`src/rtl/dma_timing_ctrl_pkg.sv`:
```
// DMA timing controller shared types.
// State, transfer encodings and bus output bundle.
package DmaPackage;

  typedef enum logic [2:0] {
    SI, S0, S1, S2, S3, SW, S4
  } dmaState_t;

  typedef enum logic [1:0] {
    XferVerify = 2'b00,
    XferWrite  = 2'b01,
    XferRead   = 2'b10
  } xferType_t;

  typedef enum logic [1:0] {
    ModeDemand = 2'b00,
    ModeSingle = 2'b01,
    ModeBlock  = 2'b10
  } xferMode_t;

  typedef struct packed {
    logic memrN;
    logic memwN;
    logic iorN;
    logic iowN;
  } strobes_t;

  typedef struct packed {
    logic     hrq;
    logic     aen;
    logic     adstb;
    logic [3:0] dack;
    strobes_t stb;
    logic     upd;
    logic     eopN;
    logic     done;
  } busOut_t;

  localparam strobes_t StbIdle = '{
    memrN: 1'b1, memwN: 1'b1,
    iorN: 1'b1, iowN: 1'b1
  };

  localparam busOut_t IdleOut = '{
    hrq: 1'b0, aen: 1'b0,
    adstb: 1'b0, dack: 4'b0000,
    stb: StbIdle, upd: 1'b0,
    eopN: 1'b1, done: 1'b0
  };

  function automatic xferType_t normType(
    input logic [1:0] t
  );
    xferType_t r;
    case (t)
      2'b01:   r = XferWrite;
      2'b10:   r = XferRead;
      default: r = XferVerify;
    endcase
    return r;
  endfunction

  // The unused mode code falls back to single-transfer behaviour.
  function automatic xferMode_t normMode(
    input logic [1:0] m
  );
    xferMode_t r;
    case (m)
      2'b00:   r = ModeDemand;
      2'b10:   r = ModeBlock;
      default: r = ModeSingle;
    endcase
    return r;
  endfunction

  function automatic logic [3:0] chOneHot(
    input logic [1:0] ch
  );
    return 4'b0001 << ch;
  endfunction

  function automatic strobes_t rdStb(
    input xferType_t t
  );
    strobes_t s;
    s = StbIdle;
    case (t)
      XferWrite: s.iorN = 1'b0;
      XferRead:  s.memrN = 1'b0;
      default:   s = StbIdle;
    endcase
    return s;
  endfunction

  function automatic strobes_t wrStb(
    input xferType_t t
  );
    strobes_t s;
    s = StbIdle;
    case (t)
      XferWrite: s.memwN = 1'b0;
      XferRead:  s.iowN = 1'b0;
      default:   s = StbIdle;
    endcase
    return s;
  endfunction

endpackage

```
`src/rtl/dma_timing_ctrl_if.sv`:
```
// DMA timing controller request / bus interface.
// master: controller side, slave: priority logic, CPU and bus side.
interface dma_timing_ctrl_if;

  logic       req_valid;
  logic [1:0] req_ch;
  logic       dreq_active;
  logic [1:0] xfer_type;
  logic [1:0] xfer_mode;
  logic       HLDA;
  logic       READY;
  logic       EOP_N_in;
  logic       tc;

  logic       HRQ;
  logic       AEN;
  logic       ADSTB;
  logic [3:0] DACK;
  logic       MEMR_N;
  logic       MEMW_N;
  logic       IOR_N;
  logic       IOW_N;
  logic       upd;
  logic       EOP_N_out;
  logic       done;
  logic [1:0] done_ch;

  modport master (
    input  req_valid, req_ch,
    input  dreq_active,
    input  xfer_type, xfer_mode,
    input  HLDA, READY,
    input  EOP_N_in, tc,
    output HRQ, AEN, ADSTB, DACK,
    output MEMR_N, MEMW_N,
    output IOR_N, IOW_N,
    output upd, EOP_N_out,
    output done, done_ch
  );

  modport slave (
    output req_valid, req_ch,
    output dreq_active,
    output xfer_type, xfer_mode,
    output HLDA, READY,
    output EOP_N_in, tc,
    input  HRQ, AEN, ADSTB, DACK,
    input  MEMR_N, MEMW_N,
    input  IOR_N, IOW_N,
    input  upd, EOP_N_out,
    input  done, done_ch
  );

endinterface

```
`src/rtl/dma_timing_ctrl.sv`:
```
// DMA timing controller: SI/S0..S4/SW transfer FSM.
// Outputs are registered alongside the state they belong to.
module dma_timing_ctrl
  import DmaPackage::*;
(
  input logic CLK,
  input logic RESET,
  dma_timing_ctrl_if.master bus
);

  dmaState_t  state;
  logic [1:0] ch;
  xferType_t  xType;
  xferMode_t  xMode;
  logic       eopLat;
  busOut_t    out;
  logic [1:0] doneCh;
  logic       termNow;

  // Termination is decided on the edge into S4 so EOP/done line up with upd.
  assign termNow = bus.tc | eopLat | ~bus.EOP_N_in;

  always_ff @(posedge CLK) begin
    if (RESET) begin
      state  <= SI;
      ch     <= 2'b00;
      xType  <= XferVerify;
      xMode  <= ModeSingle;
      eopLat <= 1'b0;
      out    <= IdleOut;
      doneCh <= 2'b00;
    end else begin
      out.upd   <= 1'b0;
      out.done  <= 1'b0;
      out.eopN  <= 1'b1;
      out.adstb <= 1'b0;
      unique case (state)
        SI: begin
          eopLat <= 1'b0;
          out    <= IdleOut;
          if (bus.req_valid) begin
            ch      <= bus.req_ch;
            xType   <= normType(bus.xfer_type);
            xMode   <= normMode(bus.xfer_mode);
            state   <= S0;
            out.hrq <= 1'b1;
          end
        end
        S0: begin
          if (bus.HLDA) begin
            state     <= S1;
            out.aen   <= 1'b1;
            out.adstb <= 1'b1;
          end
        end
        S1: begin
          if (!bus.HLDA) begin
            state <= SI;
            out   <= IdleOut;
          end else begin
            state    <= S2;
            out.dack <= chOneHot(ch);
            out.stb  <= rdStb(xType);
          end
        end
        S2: begin
          if (!bus.HLDA) begin
            state <= SI;
            out   <= IdleOut;
          end else begin
            eopLat  <= eopLat | ~bus.EOP_N_in;
            state   <= S3;
            out.stb <= rdStb(xType) & wrStb(xType);
          end
        end
        S3, SW: begin
          if (!bus.HLDA) begin
            state <= SI;
            out   <= IdleOut;
          end else if (!bus.READY) begin
            eopLat <= eopLat | ~bus.EOP_N_in;
            state  <= SW;
          end else begin
            state    <= S4;
            out.stb  <= StbIdle;
            out.upd  <= 1'b1;
            out.done <= termNow;
            out.eopN <= ~termNow;
            if (termNow) doneCh <= ch;
          end
        end
        S4: begin
          if (out.done) begin
            state <= SI;
            out   <= IdleOut;
          end else if (xMode == ModeBlock ||
                       (xMode == ModeDemand &&
                        bus.dreq_active)) begin
            state     <= S1;
            out.adstb <= 1'b1;
            out.dack  <= 4'b0000;
          end else begin
            state <= SI;
            out   <= IdleOut;
          end
        end
        default: begin
          state <= SI;
          out   <= IdleOut;
        end
      endcase
    end
  end

  assign bus.HRQ       = out.hrq;
  assign bus.AEN       = out.aen;
  assign bus.ADSTB     = out.adstb;
  assign bus.DACK      = out.dack;
  assign bus.MEMR_N    = out.stb.memrN;
  assign bus.MEMW_N    = out.stb.memwN;
  assign bus.IOR_N     = out.stb.iorN;
  assign bus.IOW_N     = out.stb.iowN;
  assign bus.upd       = out.upd;
  assign bus.EOP_N_out = out.eopN;
  assign bus.done      = out.done;
  assign bus.done_ch   = doneCh;

endmodule
```
`src/flat_wrapper.sv`:
```
// flat-port wrapper written by rule: the top's interface ports become plain ports
module dma_timing_ctrl_flat import DmaPackage::*;
  (CLK, RESET, bus_req_valid, bus_req_ch, bus_dreq_active, bus_xfer_type, bus_xfer_mode, bus_HLDA, bus_READY, bus_EOP_N_in, bus_tc, bus_HRQ, bus_AEN, bus_ADSTB, bus_DACK, bus_MEMR_N, bus_MEMW_N, bus_IOR_N, bus_IOW_N, bus_upd, bus_EOP_N_out, bus_done, bus_done_ch);
  dma_timing_ctrl_if bus_i ();
  input logic CLK;
  input logic RESET;
  input wire logic [$bits(bus_i.req_valid)-1:0] bus_req_valid;
  input wire logic [$bits(bus_i.req_ch)-1:0] bus_req_ch;
  input wire logic [$bits(bus_i.dreq_active)-1:0] bus_dreq_active;
  input wire logic [$bits(bus_i.xfer_type)-1:0] bus_xfer_type;
  input wire logic [$bits(bus_i.xfer_mode)-1:0] bus_xfer_mode;
  input wire logic [$bits(bus_i.HLDA)-1:0] bus_HLDA;
  input wire logic [$bits(bus_i.READY)-1:0] bus_READY;
  input wire logic [$bits(bus_i.EOP_N_in)-1:0] bus_EOP_N_in;
  input wire logic [$bits(bus_i.tc)-1:0] bus_tc;
  output wire logic [$bits(bus_i.HRQ)-1:0] bus_HRQ;
  output wire logic [$bits(bus_i.AEN)-1:0] bus_AEN;
  output wire logic [$bits(bus_i.ADSTB)-1:0] bus_ADSTB;
  output wire logic [$bits(bus_i.DACK)-1:0] bus_DACK;
  output wire logic [$bits(bus_i.MEMR_N)-1:0] bus_MEMR_N;
  output wire logic [$bits(bus_i.MEMW_N)-1:0] bus_MEMW_N;
  output wire logic [$bits(bus_i.IOR_N)-1:0] bus_IOR_N;
  output wire logic [$bits(bus_i.IOW_N)-1:0] bus_IOW_N;
  output wire logic [$bits(bus_i.upd)-1:0] bus_upd;
  output wire logic [$bits(bus_i.EOP_N_out)-1:0] bus_EOP_N_out;
  output wire logic [$bits(bus_i.done)-1:0] bus_done;
  output wire logic [$bits(bus_i.done_ch)-1:0] bus_done_ch;
  assign bus_i.req_valid = bus_req_valid;
  assign bus_i.req_ch = bus_req_ch;
  assign bus_i.dreq_active = bus_dreq_active;
  assign bus_i.xfer_type = bus_xfer_type;
  assign bus_i.xfer_mode = bus_xfer_mode;
  assign bus_i.HLDA = bus_HLDA;
  assign bus_i.READY = bus_READY;
  assign bus_i.EOP_N_in = bus_EOP_N_in;
  assign bus_i.tc = bus_tc;
  assign bus_HRQ = bus_i.HRQ;
  assign bus_AEN = bus_i.AEN;
  assign bus_ADSTB = bus_i.ADSTB;
  assign bus_DACK = bus_i.DACK;
  assign bus_MEMR_N = bus_i.MEMR_N;
  assign bus_MEMW_N = bus_i.MEMW_N;
  assign bus_IOR_N = bus_i.IOR_N;
  assign bus_IOW_N = bus_i.IOW_N;
  assign bus_upd = bus_i.upd;
  assign bus_EOP_N_out = bus_i.EOP_N_out;
  assign bus_done = bus_i.done;
  assign bus_done_ch = bus_i.done_ch;
  dma_timing_ctrl u_core (.CLK(CLK), .RESET(RESET), .bus(bus_i));
endmodule
```
`config.mk`:
```
export PLATFORM = asap7
export DESIGN_NAME = dma_timing_ctrl_flat
export DESIGN_NICKNAME = d
export VERILOG_FILES = /design/src/rtl/dma_timing_ctrl_pkg.sv /design/src/rtl/dma_timing_ctrl_if.sv /design/src/rtl/dma_timing_ctrl.sv /design/src/flat_wrapper.sv
export SDC_FILE = /design/constraint.sdc
export NUM_CORES = 1
export LEC_CHECK = 0
export BUFFER_PORTS_ARGS = -buffer_cell BUFx2_ASAP7_75t_R
export CORE_ASPECT_RATIO = 0.5
export CORE_MARGIN = 1
export CORE_UTILIZATION = 50
export CORNER = TC
export CTS_CLUSTER_SIZE = 28
export DETAILED_ROUTE_END_ITERATION = 8
export GPL_TIMING_DRIVEN = 0
export MAX_ROUTING_LAYER = M5
export PLACE_DENSITY_LB_ADDON = 0.08
export SETUP_SLACK_MARGIN = 2.0
export SLEW_MARGIN = 20
export SYNTH_ARGS = -nofsm -noshare
export SYNTH_HDL_FRONTEND = slang
export SYNTH_SLANG_ARGS = --single-unit
export TNS_END_PERCENT = 5
```
`constraint.sdc`:
```
# times in ps, capacitances in fF
create_clock -name CLK -period 390 [get_ports CLK]
set_input_delay 19.5 -clock CLK [delete_from_list [all_inputs] [get_ports CLK]]
set_output_delay 19.5 -clock CLK [all_outputs]
set_load 1 [all_outputs]
```
* Word-level counts from Yosys, hierarchy flattened
Index checks and enable logic that the tools add are counted.
** Word-level totals
- Logic and storage cells :: 102
- Flip-flop bits (word level) :: 26
** Cells by class
- Shift-type cells :: 1
- Equality and inequality tests :: 21
- Reduce and logical (&&, ||, !) cells :: 15
- Bitwise gates (word level) :: 7
- Muxes and demuxes :: 41
** Operators with widths (number)
- 11-bit case mux with 5 select lines :: 1
- 7-bit two-way mux :: 4
- 3-bit two-way mux :: 6
- 3-bit case mux with 6 select lines :: 1
- 4-bit AND reduction :: 4
- 1-bit two-way mux :: 15
- 14-bit two-way mux :: 1
- 2-bit != test (second input constant) :: 7
- 2-bit two-way mux :: 5
- 3-bit == test (second input constant) :: 3
- 2-bit == test (second input constant) :: 4
- 8-bit two-way mux :: 1
- 2-bit case mux with 2 select lines :: 2
- 2-bit case mux with 4 select lines :: 1
- 3-bit by 2-bit == test with 1-bit output (second input constant) :: 2
- 5-bit two-way mux :: 1
- 1-bit case mux with 5 select lines :: 1
- 4-bit AND :: 1
- 2-bit by 1-bit == test with 1-bit output (second input constant) :: 2
- 2-bit zero test :: 2
- 4-bit two-way mux :: 1
- 2-bit AND reduction :: 2
- 1-bit by 2-bit left shift with 4-bit output (first input constant) :: 1
- 3-bit by 1-bit == test with 1-bit output (second input constant) :: 1
- 12 further kinds :: 16

* Depth between registers and ports, before layout
Gate-level depths: netlist (run 1).
- Depth in word-level cells :: 8
- Gate-level depth with buffers :: 6

* Worst setup path before layout (run 1)
Ideal clock, no wire load.
- Kind :: flip-flop to flip-flop
- Start point :: register u_core.state[0]
- End point :: register u_core.out (netlist bit u_core.bus.IOW_N)
- Data arrival time :: 234.7 ps
- Path buffers :: 1
- Data required time :: 384.2 ps
- Setup time :: 5.8 ps
- Path slack :: 149.5 ps
- Period minus slack after synthesis :: 240.5 ps
- Stages on the path, launching flop included :: 7
- Cells stage by stage :: DFFHQNx1 -> AND3x1 -> OA211x2 -> BUFx6f -> OR3x2 -> OR2x2 -> AO21x2
** On the way
- Longest elaborated chain between the ends :: 4
- Elaborated cells on any way between the ends :: 12
** RTL lines
- start, declared :: line dma_timing_ctrl.sv:11 : dmaState_t state;
- start signal, assigned :: line dma_timing_ctrl.sv:25 : state <= SI;
- start signal, assigned :: line dma_timing_ctrl.sv:45 : state <= S0;
- start signal, assigned :: line dma_timing_ctrl.sv:51 : state <= S1;
- 3-bit == test :: line dma_timing_ctrl.sv:37 : unique case (state)
- 2-bit OR reduction :: line dma_timing_ctrl.sv:37
- 3-bit != test (no line)
- 3-bit AND reduction (no line)
- end signal, assigned :: line dma_timing_ctrl.sv:30 : out <= IdleOut;
- end signal, assigned :: line dma_timing_ctrl.sv:40 : out <= IdleOut;
- end signal, assigned :: line dma_timing_ctrl.sv:59 : out <= IdleOut;
- end, declared :: line dma_timing_ctrl.sv:16 : busOut_t out;
Parallel ways exist; a longest one is shown, timed or not.
A chain may end at the register's enable or synchronous reset.

* Worst setup path after layout (run 1)
- Start point :: register u_core.state[2]
- End point :: register u_core.xType[0]
** On the way
- Longest elaborated chain between the ends :: 2
** RTL lines
- 3-bit zero test :: line dma_timing_ctrl.sv:37
- 2-bit AND reduction (no line)
- end signal, assigned :: line dma_timing_ctrl.sv:27 : xType <= XferVerify;
- end signal, assigned :: line dma_timing_ctrl.sv:43 : xType <= normType(bus.xfer_type);
- end, declared :: line dma_timing_ctrl.sv:13 : xferType_t xType;
Every way passes these cells.

==> results of run 1 <==
-- cells by family (layout without fill, tap and decap cells) --
| family | count (synthesis) | in the layout | synth area share |
|---|---|---|---|
| xor gates and xnor gates | 1 | 1 | 0.00839 |
| and+or+nand+nor | 56 | 56 | 0.272 |
| buffers and inverters | 37 | 74 | 0.0999 |
| AOI/OAI and AO/OA | 38 | 38 | 0.223 |
| DFF | 26 | 26 | 0.397 |
-- routing by layer --
metal,GRT usage,wire (um),share of wire
M6,-,0,0
M2,0.153,142,0.43
M5,0.0157,12,0.036
M3,0.111,143,0.43
M7,-,0,0
M4,0.0284,34,0.10
-- critical path: cells and delay by family, from the launching register on --
| kind | cells | cell delay [ps] |
|---|---|---|
| and+or+nand+nor | 4 | 126 |
| DFF | 1 | 67 |
| buffers and inverters | 1 | 33 |
| AOI/OAI and AO/OA | 1 | 19 |
-- area by class of cell --
cell class / instances / area (um2)
Timing Repair Buffer: 34 / 2.48
Sequential cell: 26 / 7.58
Tap cell: 30 / 0.875
Fill cell: 211 / 12.5
Multi-Input combinational cell: 95 / 9.62
Buffer: 6 / 0.539
Clock buffer: 3 / 0.219
Inverter: 31 / 1.37
-- report_power, final --
| part | internal [mW] | total (mW) | leakage, nW | switching [mW] |
|---|---|---|---|---|
| registers | 0.0907 | 0.0959 | 5.74 | 0.00519 |
| logic | 0.0338 | 0.0662 | 14.4 | 0.0324 |
| clock network | 0.00810 | 0.0308 | 0.205 | 0.0227 |
-- repair_timing --
action	4_1_cts	5_1_grt
setup endpoints to repair	0	0
hold endpoints to repair	5	1
hold buffers	4	1
-- worst max-delay path by stage --
stage / from / to / slack, ps / cells past startpoint
after floorplan: u_core.state[0] / u_core.bus.IOW_N / 150 / 6
after global placement: u_core.state[0] / u_core.bus.MEMW_N / 139 / 6
after detailed placement: u_core.state[2] / u_core.xType[0] / 137 / 6
after CTS: u_core.state[2] / u_core.xType[0] / 135 / 6
after global routing: u_core.state[2] / u_core.xType[0] / 123 / 6
final: u_core.state[2] / u_core.xType[0] / 131 / 6
-- cells in the mapped netlist --
cell / number / area (um2)
AND2x2: 11 / 0.962
OAI21x1: 2 / 0.233
BUFx2: 3 / 0.219
AO221x1: 3 / 0.437
AO21x2: 2 / 0.204
BUFx6f: 1 / 0.146
DFFHQNx1: 26 / 7.58
AOI211x1: 1 / 0.175
OR3x2: 1 / 0.102
XOR2x2: 1 / 0.160
INVx2: 1 / 0.0583
AND3x1: 9 / 0.787
INVx1: 30 / 1.31
BUFx3: 2 / 0.175
OA211x2: 7 / 0.816
OA21x2: 10 / 1.02
AND4x1: 3 / 0.306
AO32x1: 2 / 0.233
OR2x2: 6 / 0.525
NAND2x1: 9 / 0.787
NOR3x1: 3 / 0.481
OR4x1: 2 / 0.204
NOR2x1: 7 / 0.612
AOI21x1: 6 / 0.700
AO21x1: 5 / 0.437
OR3x1: 5 / 0.437
-- sequential cells by signal, indices dropped and copies added (netlist names), 2 cells and up --
register / flops
u_core.bus.DACK: 4
u_core.ch: 2
u_core.xMode: 2
u_core.xType: 2
u_core.bus.done_ch: 2
u_core.state: 3
==> results.toml, run 1 <==
[die]
start_util = 0.543
io_pins = 30
die_y_um = 6.37
dieArea_um2 = 68.5
core_area_um2 = 35.2
num_rows = 15
die-width_um = 10.7

[synthesis]
syn_inst = 158
syn_area_um2 = 19.1
ys_warn_count = 1
synth_seq_area_share = 0.397
synth_cell_types = 26
syn_area_per_cell_um2 = 0.121
synth_nets = 172
ys_seq_elements = 26

[global_route]
overflow = 0
grt_max_degree = 14
track_usage = 0.0815
grt_pass1_vias = 1277
grt_pass1_wl_um = 549

[critical_path]
cp_data_arrival_time_ps = 296
endpoint_kind = "register"
crit_slowest_cell = "DFFHQNx1"
r2r_start = "u_core.state[2]"
crit_path_start_kind = "register"
worstPathRequired_ps = 428
cp_cell_sequence = "BUFx3 -> AND3x1 -> NAND2x1 -> OR3x1 -> OA21x2 -> NOR2x1"
r2r-end = "u_core.xType[0]"
cpPeakStageDelay_ps = 67
ff2ff_path_depth = 6
crit_fanout = 10
r2r_setup_slack_ps = 131
critPathKind = "reg2reg"

[finish]
fin_nets = 211
stdcell_count = 225
fin_area_um2 = 22.7
layout_common_cells = "40 x BUFx2, 30 x INVx1, 26 x DFFHQNx1, 11 x AND2x2, 10 x OA21x2"
drive_above_1_share = 0.421
diodes = 0
final_core_util = 0.644
syn_to_final_growth_pct = 18.7
final_common_cell = "BUFx2"

[clock_network]
numCtsBuffers = 3
cts.root.buffer_cell = "BUFx2"
clk_pin_slew_ps = 42
cts_max_level = 1
cts_max_path_buffers = 2
cts_tree = "done"
cts_resized = 0
postCtsSetupRepairBufs = 0
cts.sinks = 26
clk_latency_ps = 50

[hold_path]
holdPathEnd = "u_core.xMode[0]"
min_from = "bus_xfer_mode[0]"
worstHoldPathType = "in2reg"
hold_depth = 4

[sta]
holdWs_ps = 3.29
final_hold_viol_count = 0
rsz0062_at_grt = "false"
finalCritPeriodShare = 0.663
fmax_ghz = 3.87
setup_tns_ps = 0
report.final.slew_viol_count = 0
slew_headroom = 0.811
timing.final.crit_period_ps = 259
setup_viol = 0
worst_clock_skew_ps = 4.44
setup_ws_ps = 131
max_slew.worst_pin.slew_ps = 60.4

[placed_design]
place_inst = 217
dpl_worst_slack_ps = 137
placed_area_um2 = 22.1
place_congestion = 0.613
dp_hpwl_um = 258
numPortBuffers = 29

[detailed_routing]
drt-pass1-iter-count = 3
routedWlPerCell_um = 1.47
final_antenna_net_count = 0
vias_per_cell = 6.08
vias = 1368
drtIter0Drc = 14
finalWirelength_um = 331
drc = 0

[status]
outcome = "finished clean"

[power]
irDropWorstVdd_uv = 2500
powerDensity_nw_per_um2 = 8500
leakagePower_nw = 20.4
total_power_mw = 0.193

[job]
cap_violations = 0
(Power assumes the default switching activity.)
==> run 2: changes to the inputs <==
ABC_AREA = 1   (was unset)
clock period = 250 ps   (was 390 ps; I/O delays follow)
==> run 2 against run 1 <==
Net effect: die area up 16%; wire length up 17%; critical path depth up 2; clock power up 79%; first-iteration DRC count up 50%; area after synthesis up 21%; cell count up 21%; combinational power up 59%; global-route usage up 0.42 points; synthesized cell count up 16%.
==> results.toml, run 2 <==
[status]
outcome = "finished clean"

[hold_path]
worstHoldPathType = "in2reg"
holdPathEnd = "u_core.bus.MEMW_N"
hold_depth = 4
min_from = "RESET"

[power]
irDropWorstVdd_uv = 3300
leakagePower_nw = 25.8
powerDensity_nw_per_um2 = 10700
total_power_mw = 0.302

[die]
core_area_um2 = 43.9
die_y_um = 6.81
dieArea_um2 = 79.2
start_util = 0.528
io_pins = 30
num_rows = 17
die-width_um = 11.6

[sta]
setup_ws_ps = 7.05
timing.final.crit_period_ps = 243
final_hold_viol_count = 0
setup_viol = 0
setup_tns_ps = 0
max_slew.worst_pin.slew_ps = 64.8
fmax_ghz = 4.12
rsz0062_at_grt = "true"
holdWs_ps = 1.22
slew_headroom = 0.798
worst_clock_skew_ps = 5.10
finalCritPeriodShare = 0.972
report.final.slew_viol_count = 0

[synthesis]
synth_nets = 197
synth_top_area_frac = 0.327
ys_warn_count = 1
synth_seq_area_share = 0.327
ys.flop_type = "DFFHQNx1"
ys_seq_elements = 26
synthArstFlopShare = 0
syn_inst = 183
syn_area_um2 = 23.2
ys_top_cells_by_area = "DFFHQNx1 33%, NAND2x1 9.1%, AOI21x1 8.6%"
synth.most_common_cell = "INVx1"
synth_cell_types = 26
synth.top_cells.by_count = "29 x INVx1, 26 x DFFHQNx1, 24 x NAND2x1"
syn_area_per_cell_um2 = 0.127
yosysTopAreaCell = "DFFHQNx1"

[global_route]
track_usage = 0.0858
grt_pass1_wl_um = 648
use_m4 = 0.0292
busiest_layer = "M2"
overflow = 0
grt_use_m3 = 0.121
use_m2 = 0.148
grt_pass1_vias = 1488
grt_max_degree = 16

[critical_path]
r2r_setup_slack_ps = 7
crit_slowest_cell = "DFFHQNx1"
cpPeakStageDelay_ps = 69
r2r_start = "u_core.state[1]"
critPathKind = "reg2reg"
crit_path_start_kind = "register"
crit_buf_inv = 4
crit_fanout = 10
ff2ff_path_depth = 8
cp_cell_sequence = "BUFx12f -> INVx8 -> NOR2x1 -> NAND2x1 -> BUFx6f -> OR3x1 -> AOI21x1 -> BUFx2"
r2r-end = "u_core.xType[0]"
crit_family = "buffers and inverters"
cp_data_arrival_time_ps = 290
endpoint_kind = "register"
worstPathRequired_ps = 297

[placed_design]
place_congestion = 0.577
numPortBuffers = 27
place_inst = 244
dp_hpwl_um = 291
dpl_worst_slack_ps = 9.69

[finish]
syn_to_final_growth_pct = 22.2
largest_register_ffs = 4
area.sequential_um2 = 7.58
diodes = 0
multi_input_area_um2 = 12.8
fillCellCount = 256
layout_common_cells = "52 x BUFx2, 29 x INVx1, 26 x DFFHQNx1, 24 x NAND2x1, 17 x AOI21x1"
drive_above_1_share = 0.393
final_common_cell = "BUFx2"
stdcell_count = 273
fin_nets = 254

[detailed_routing]
vias = 1555
vias_per_cell = 5.70
final_antenna_net_count = 0
drt-pass1-iter-count = 2
drc = 0
routedWlPerCell_um = 1.41
finalWirelength_um = 386
drtIter0Drc = 21

[job]
cap_violations = 0

[clock_network]
numCtsBuffers = 3
cts_tree = "done"
cts_max_path_buffers = 2
clk_latency_ps = 53
cts_max_level = 1
cts.root.buffer_cell = "BUFx2"
cts.sinks = 26
clk_pin_slew_ps = 48
-- run 2: cell types whose count changed in the layout (fill, tap and decap cells not counted), sizes merged, moves of 9 or more --
cell / delta
AOI21: +11
BUF: +19
NAND2: +23
NOR2: +11
OA21: -9
OAI21: +10
-- run 2: how the worst max path moves through the flow --
stage	start	end	slack, ps	depth (start not counted)
finish	u_core.state[1]	u_core.xType[0]	7	8
global placement	u_core.state[1]	u_core.bus.MEMW_N	10	8
CTS	u_core.state[2]	u_core.xType[0]	8	8
detailed placement	u_core.state[1]	u_core.bus.IOW_N	10	8
floorplan	u_core.state[1]	u_core.bus.IOW_N	27	8
global route	u_core.state[1]	u_core.xType[0]	0.03	8
-- run 2: worst min-delay path, stage by stage --
cell	delay, ps
BUFx2	15
BUFx2	27
AOI21x1	14
NAND2x2	8
-- run 2: power by group --
part	leakage [nW]	internal [mW]	switching, mW	total [mW]
registers	5.75	0.136	0.00532	0.141
logic	19.7	0.0438	0.0615	0.105
clock network	0.281	0.0143	0.0407	0.0550
total	25.8	0.194	0.108	0.302
-- run 2: stage by stage --
step                      cell area [um2]   util
after floorplan                      23.2      -
after detailed placement             26.1  0.596
final                                28.3  0.645
after global placement               26.1  0.596
after global routing                 28.3  0.645
after CTS                            27.8  0.634
-- run 2: logic make-up after synthesis --
kind of cell,count (synthesis),synth area share
flops,26,0.327
compound gates,38,0.181
buf+inv,42,0.120
simple gates,77,0.372
-- run 2: layout make-up --
type	count	area share
clock buffer	3	0.00772
tap	34	0.0350
inverter	35	0.0633
clock inverter	1	0.00257
buffer	7	0.0350
multi-input combinational	115	0.452
timing repair buffer	52	0.136
sequential	26	0.268
-- run 2: routing by layer --
metal,routed length [um],vias up,part of all wire
M6,0,0,0
M3,168,51,0.44
M1,-,675,-
M7,0,-,0
M5,18,0,0.047
M2,173,809,0.45
M4,26,20,0.067
-- run 2: what timing repair did --
item / in CTS / in global routing
hold buffers: 19 / 1
endpoints found under the setup margin: 0 / 4
gates resized for setup: 0 / 0
setup buffers: 0 / 5
hold endpoints to repair: 14 / 1
==> run 3: changes to the inputs <==
CORE_UTILIZATION = 45   (was 50)
==> run 3 against run 2 <==
Net effect: non-clock buffer count shrank 4; sequential share of layout area rose by 0.29 points; combinational power about the same; via count grew 0.45%; utilization down 7.5 points; clock-buffer cell count did not move; sequential cell count is the same; fmax up 0.51%; global-route usage fell by 0.72 points; first-iteration DRC count shrank 33%; cell count decreased by 0.73%.
==> results.toml, run 3 (synthesis gave the netlist of run 2 again) <==
[power]
leakagePower_nw = 25.0
total_power_mw = 0.299
irDropWorstVdd_uv = 3650
powerDensity_nw_per_um2 = 10700

[clock_network]
cts.root.buffer_cell = "BUFx2"
cts_tree = "done"
cts_max_level = 1
clk_pin_slew_ps = 47
clk_latency_ps = 52
cts.sinks = 26
numCtsBuffers = 3
cts_max_path_buffers = 2

[finish]
fin_nets = 250
drive_above_1_share = 0.383
diodes = 0
layout_common_cells = "51 x BUFx2, 29 x INVx1, 26 x DFFHQNx1, 24 x NAND2x1, 17 x AOI21x1"
final_common_cell = "BUFx2"
stdcell_count = 271
final_core_util = 0.571
largest_register_ffs = 4
fillCellCount = 274
syn_to_final_growth_pct = 20.9

[detailed_routing]
drt-pass1-iter-count = 4
vias = 1562
vias_per_cell = 5.76
drc = 0
finalWirelength_um = 382
final_antenna_net_count = 0
routedWlPerCell_um = 1.41
drtIter0Drc = 14

[global_route]
grt_pass1_wl_um = 669
track_usage = 0.0785
overflow = 0
grt_pass1_vias = 1520
grt_max_degree = 16

[die]
dieArea_um2 = 85.9
die-width_um = 12.1
die_y_um = 7.07
num_rows = 18
core_area_um2 = 49.1
io_pins = 30
start_util = 0.472

[critical_path]
crit_path_start_kind = "register"
cp_data_arrival_time_ps = 285
r2r_setup_slack_ps = 8
endpoint_kind = "register"
ff2ff_path_depth = 9
worstPathRequired_ps = 293
critPathKind = "reg2reg"
crit_fanout = 8
r2r-end = "u_core.bus.EOP_N_out"
r2r_start = "u_core.state[1]"

[sta]
worst_clock_skew_ps = 4.66
setup_viol = 0
finalCritPeriodShare = 0.967
slew_headroom = 0.794
report.final.slew_viol_count = 0
final_hold_viol_count = 0
fmax_ghz = 4.14
max_slew.worst_pin.slew_ps = 66.1
rsz0062_at_grt = "true"
timing.final.crit_period_ps = 242
setup_tns_ps = 0

[hold_path]
holdPathEnd = "u_core.bus.MEMW_N"
worstHoldPathType = "in2reg"
hold_depth = 4
min_from = "RESET"

[placed_design]
place_congestion = 0.546
dp_hpwl_um = 303
place_inst = 246
numPortBuffers = 27

[status]
outcome = "finished clean"

[job]
cap_violations = 0
run 3: per-stage QoR:
stage	hold slack (ps)	area (um2)	setup WS [ps]
detailed placement	39.4	26.2	9.90
CTS	1.02	27.8	9.13
global placement	38.6	26.2	9.87
floorplan	19.8	23.2	27.3
finish	2.07	28.0	8.28
global route	0.105	28.0	-0.752
run 3: final cells by class:
type | count | area (um2) | share of cell area
Clock buffer | 3 | 0.219 | 0.00781
Clock inverter | 1 | 0.0729 | 0.00260
Timing Repair Buffer | 48 | 3.53 | 0.126
Tap cell | 36 | 1.05 | 0.0375
Multi-Input combinational cell | 115 | 12.8 | 0.457
Inverter | 35 | 1.79 | 0.0640
Sequential cell | 26 | 7.58 | 0.271
Buffer | 7 | 0.962 | 0.0344
run 3: repair_timing:
action,4_1_cts,5_1_grt
setup buffers,0,2
endpoints found under the setup margin,0,6
gates resized for setup,0,1
hold buffers,18,1
hold endpoints to repair,14,1
run 3: critical path: stages (launching register included):
cell	delay [ps]
DFFHQNx1	62
BUFx12	33
INVx8	12
NOR2x2	16
NAND3x1	23
INVx2	16
NAND2x2	23
NOR2x2	14
BUFx2	21
INVx2	6
run 3: power by group:
| group | internal, mW | leakage (nW) | switching (mW) | total (mW) |
|---|---|---|---|---|
| clock network | 0.0143 | 0.281 | 0.0398 | 0.0541 |
| logic | 0.0429 | 18.9 | 0.0612 | 0.104 |
| registers | 0.136 | 5.75 | 0.00499 | 0.141 |
run 3: metal layers:
layer  global-route usage  vias up  share of wire  routed length [um]
M1                      -      667              -                   -
M2                  0.146      823           0.46                 177
M3                  0.110       54           0.44                 169
M4                 0.0230       18          0.052                  20
M5                 0.0151        0          0.037                  14
M6                      -        0              0                   0
M7                      -        -              0                   0
run 3: how the worst max path moves through the flow:
stage,end,cells after the start,start,slack (ps)
detailed placement,u_core.bus.IOW_N,8,u_core.state[1],10
global route,u_core.bus.EOP_N_out,9,u_core.state[1],-0.8
finish,u_core.bus.EOP_N_out,9,u_core.state[1],8
global placement,u_core.bus.IOW_N,8,u_core.state[1],10
floorplan,u_core.bus.IOW_N,8,u_core.state[1],27
CTS,u_core.bus.IOW_N,8,u_core.state[1],9
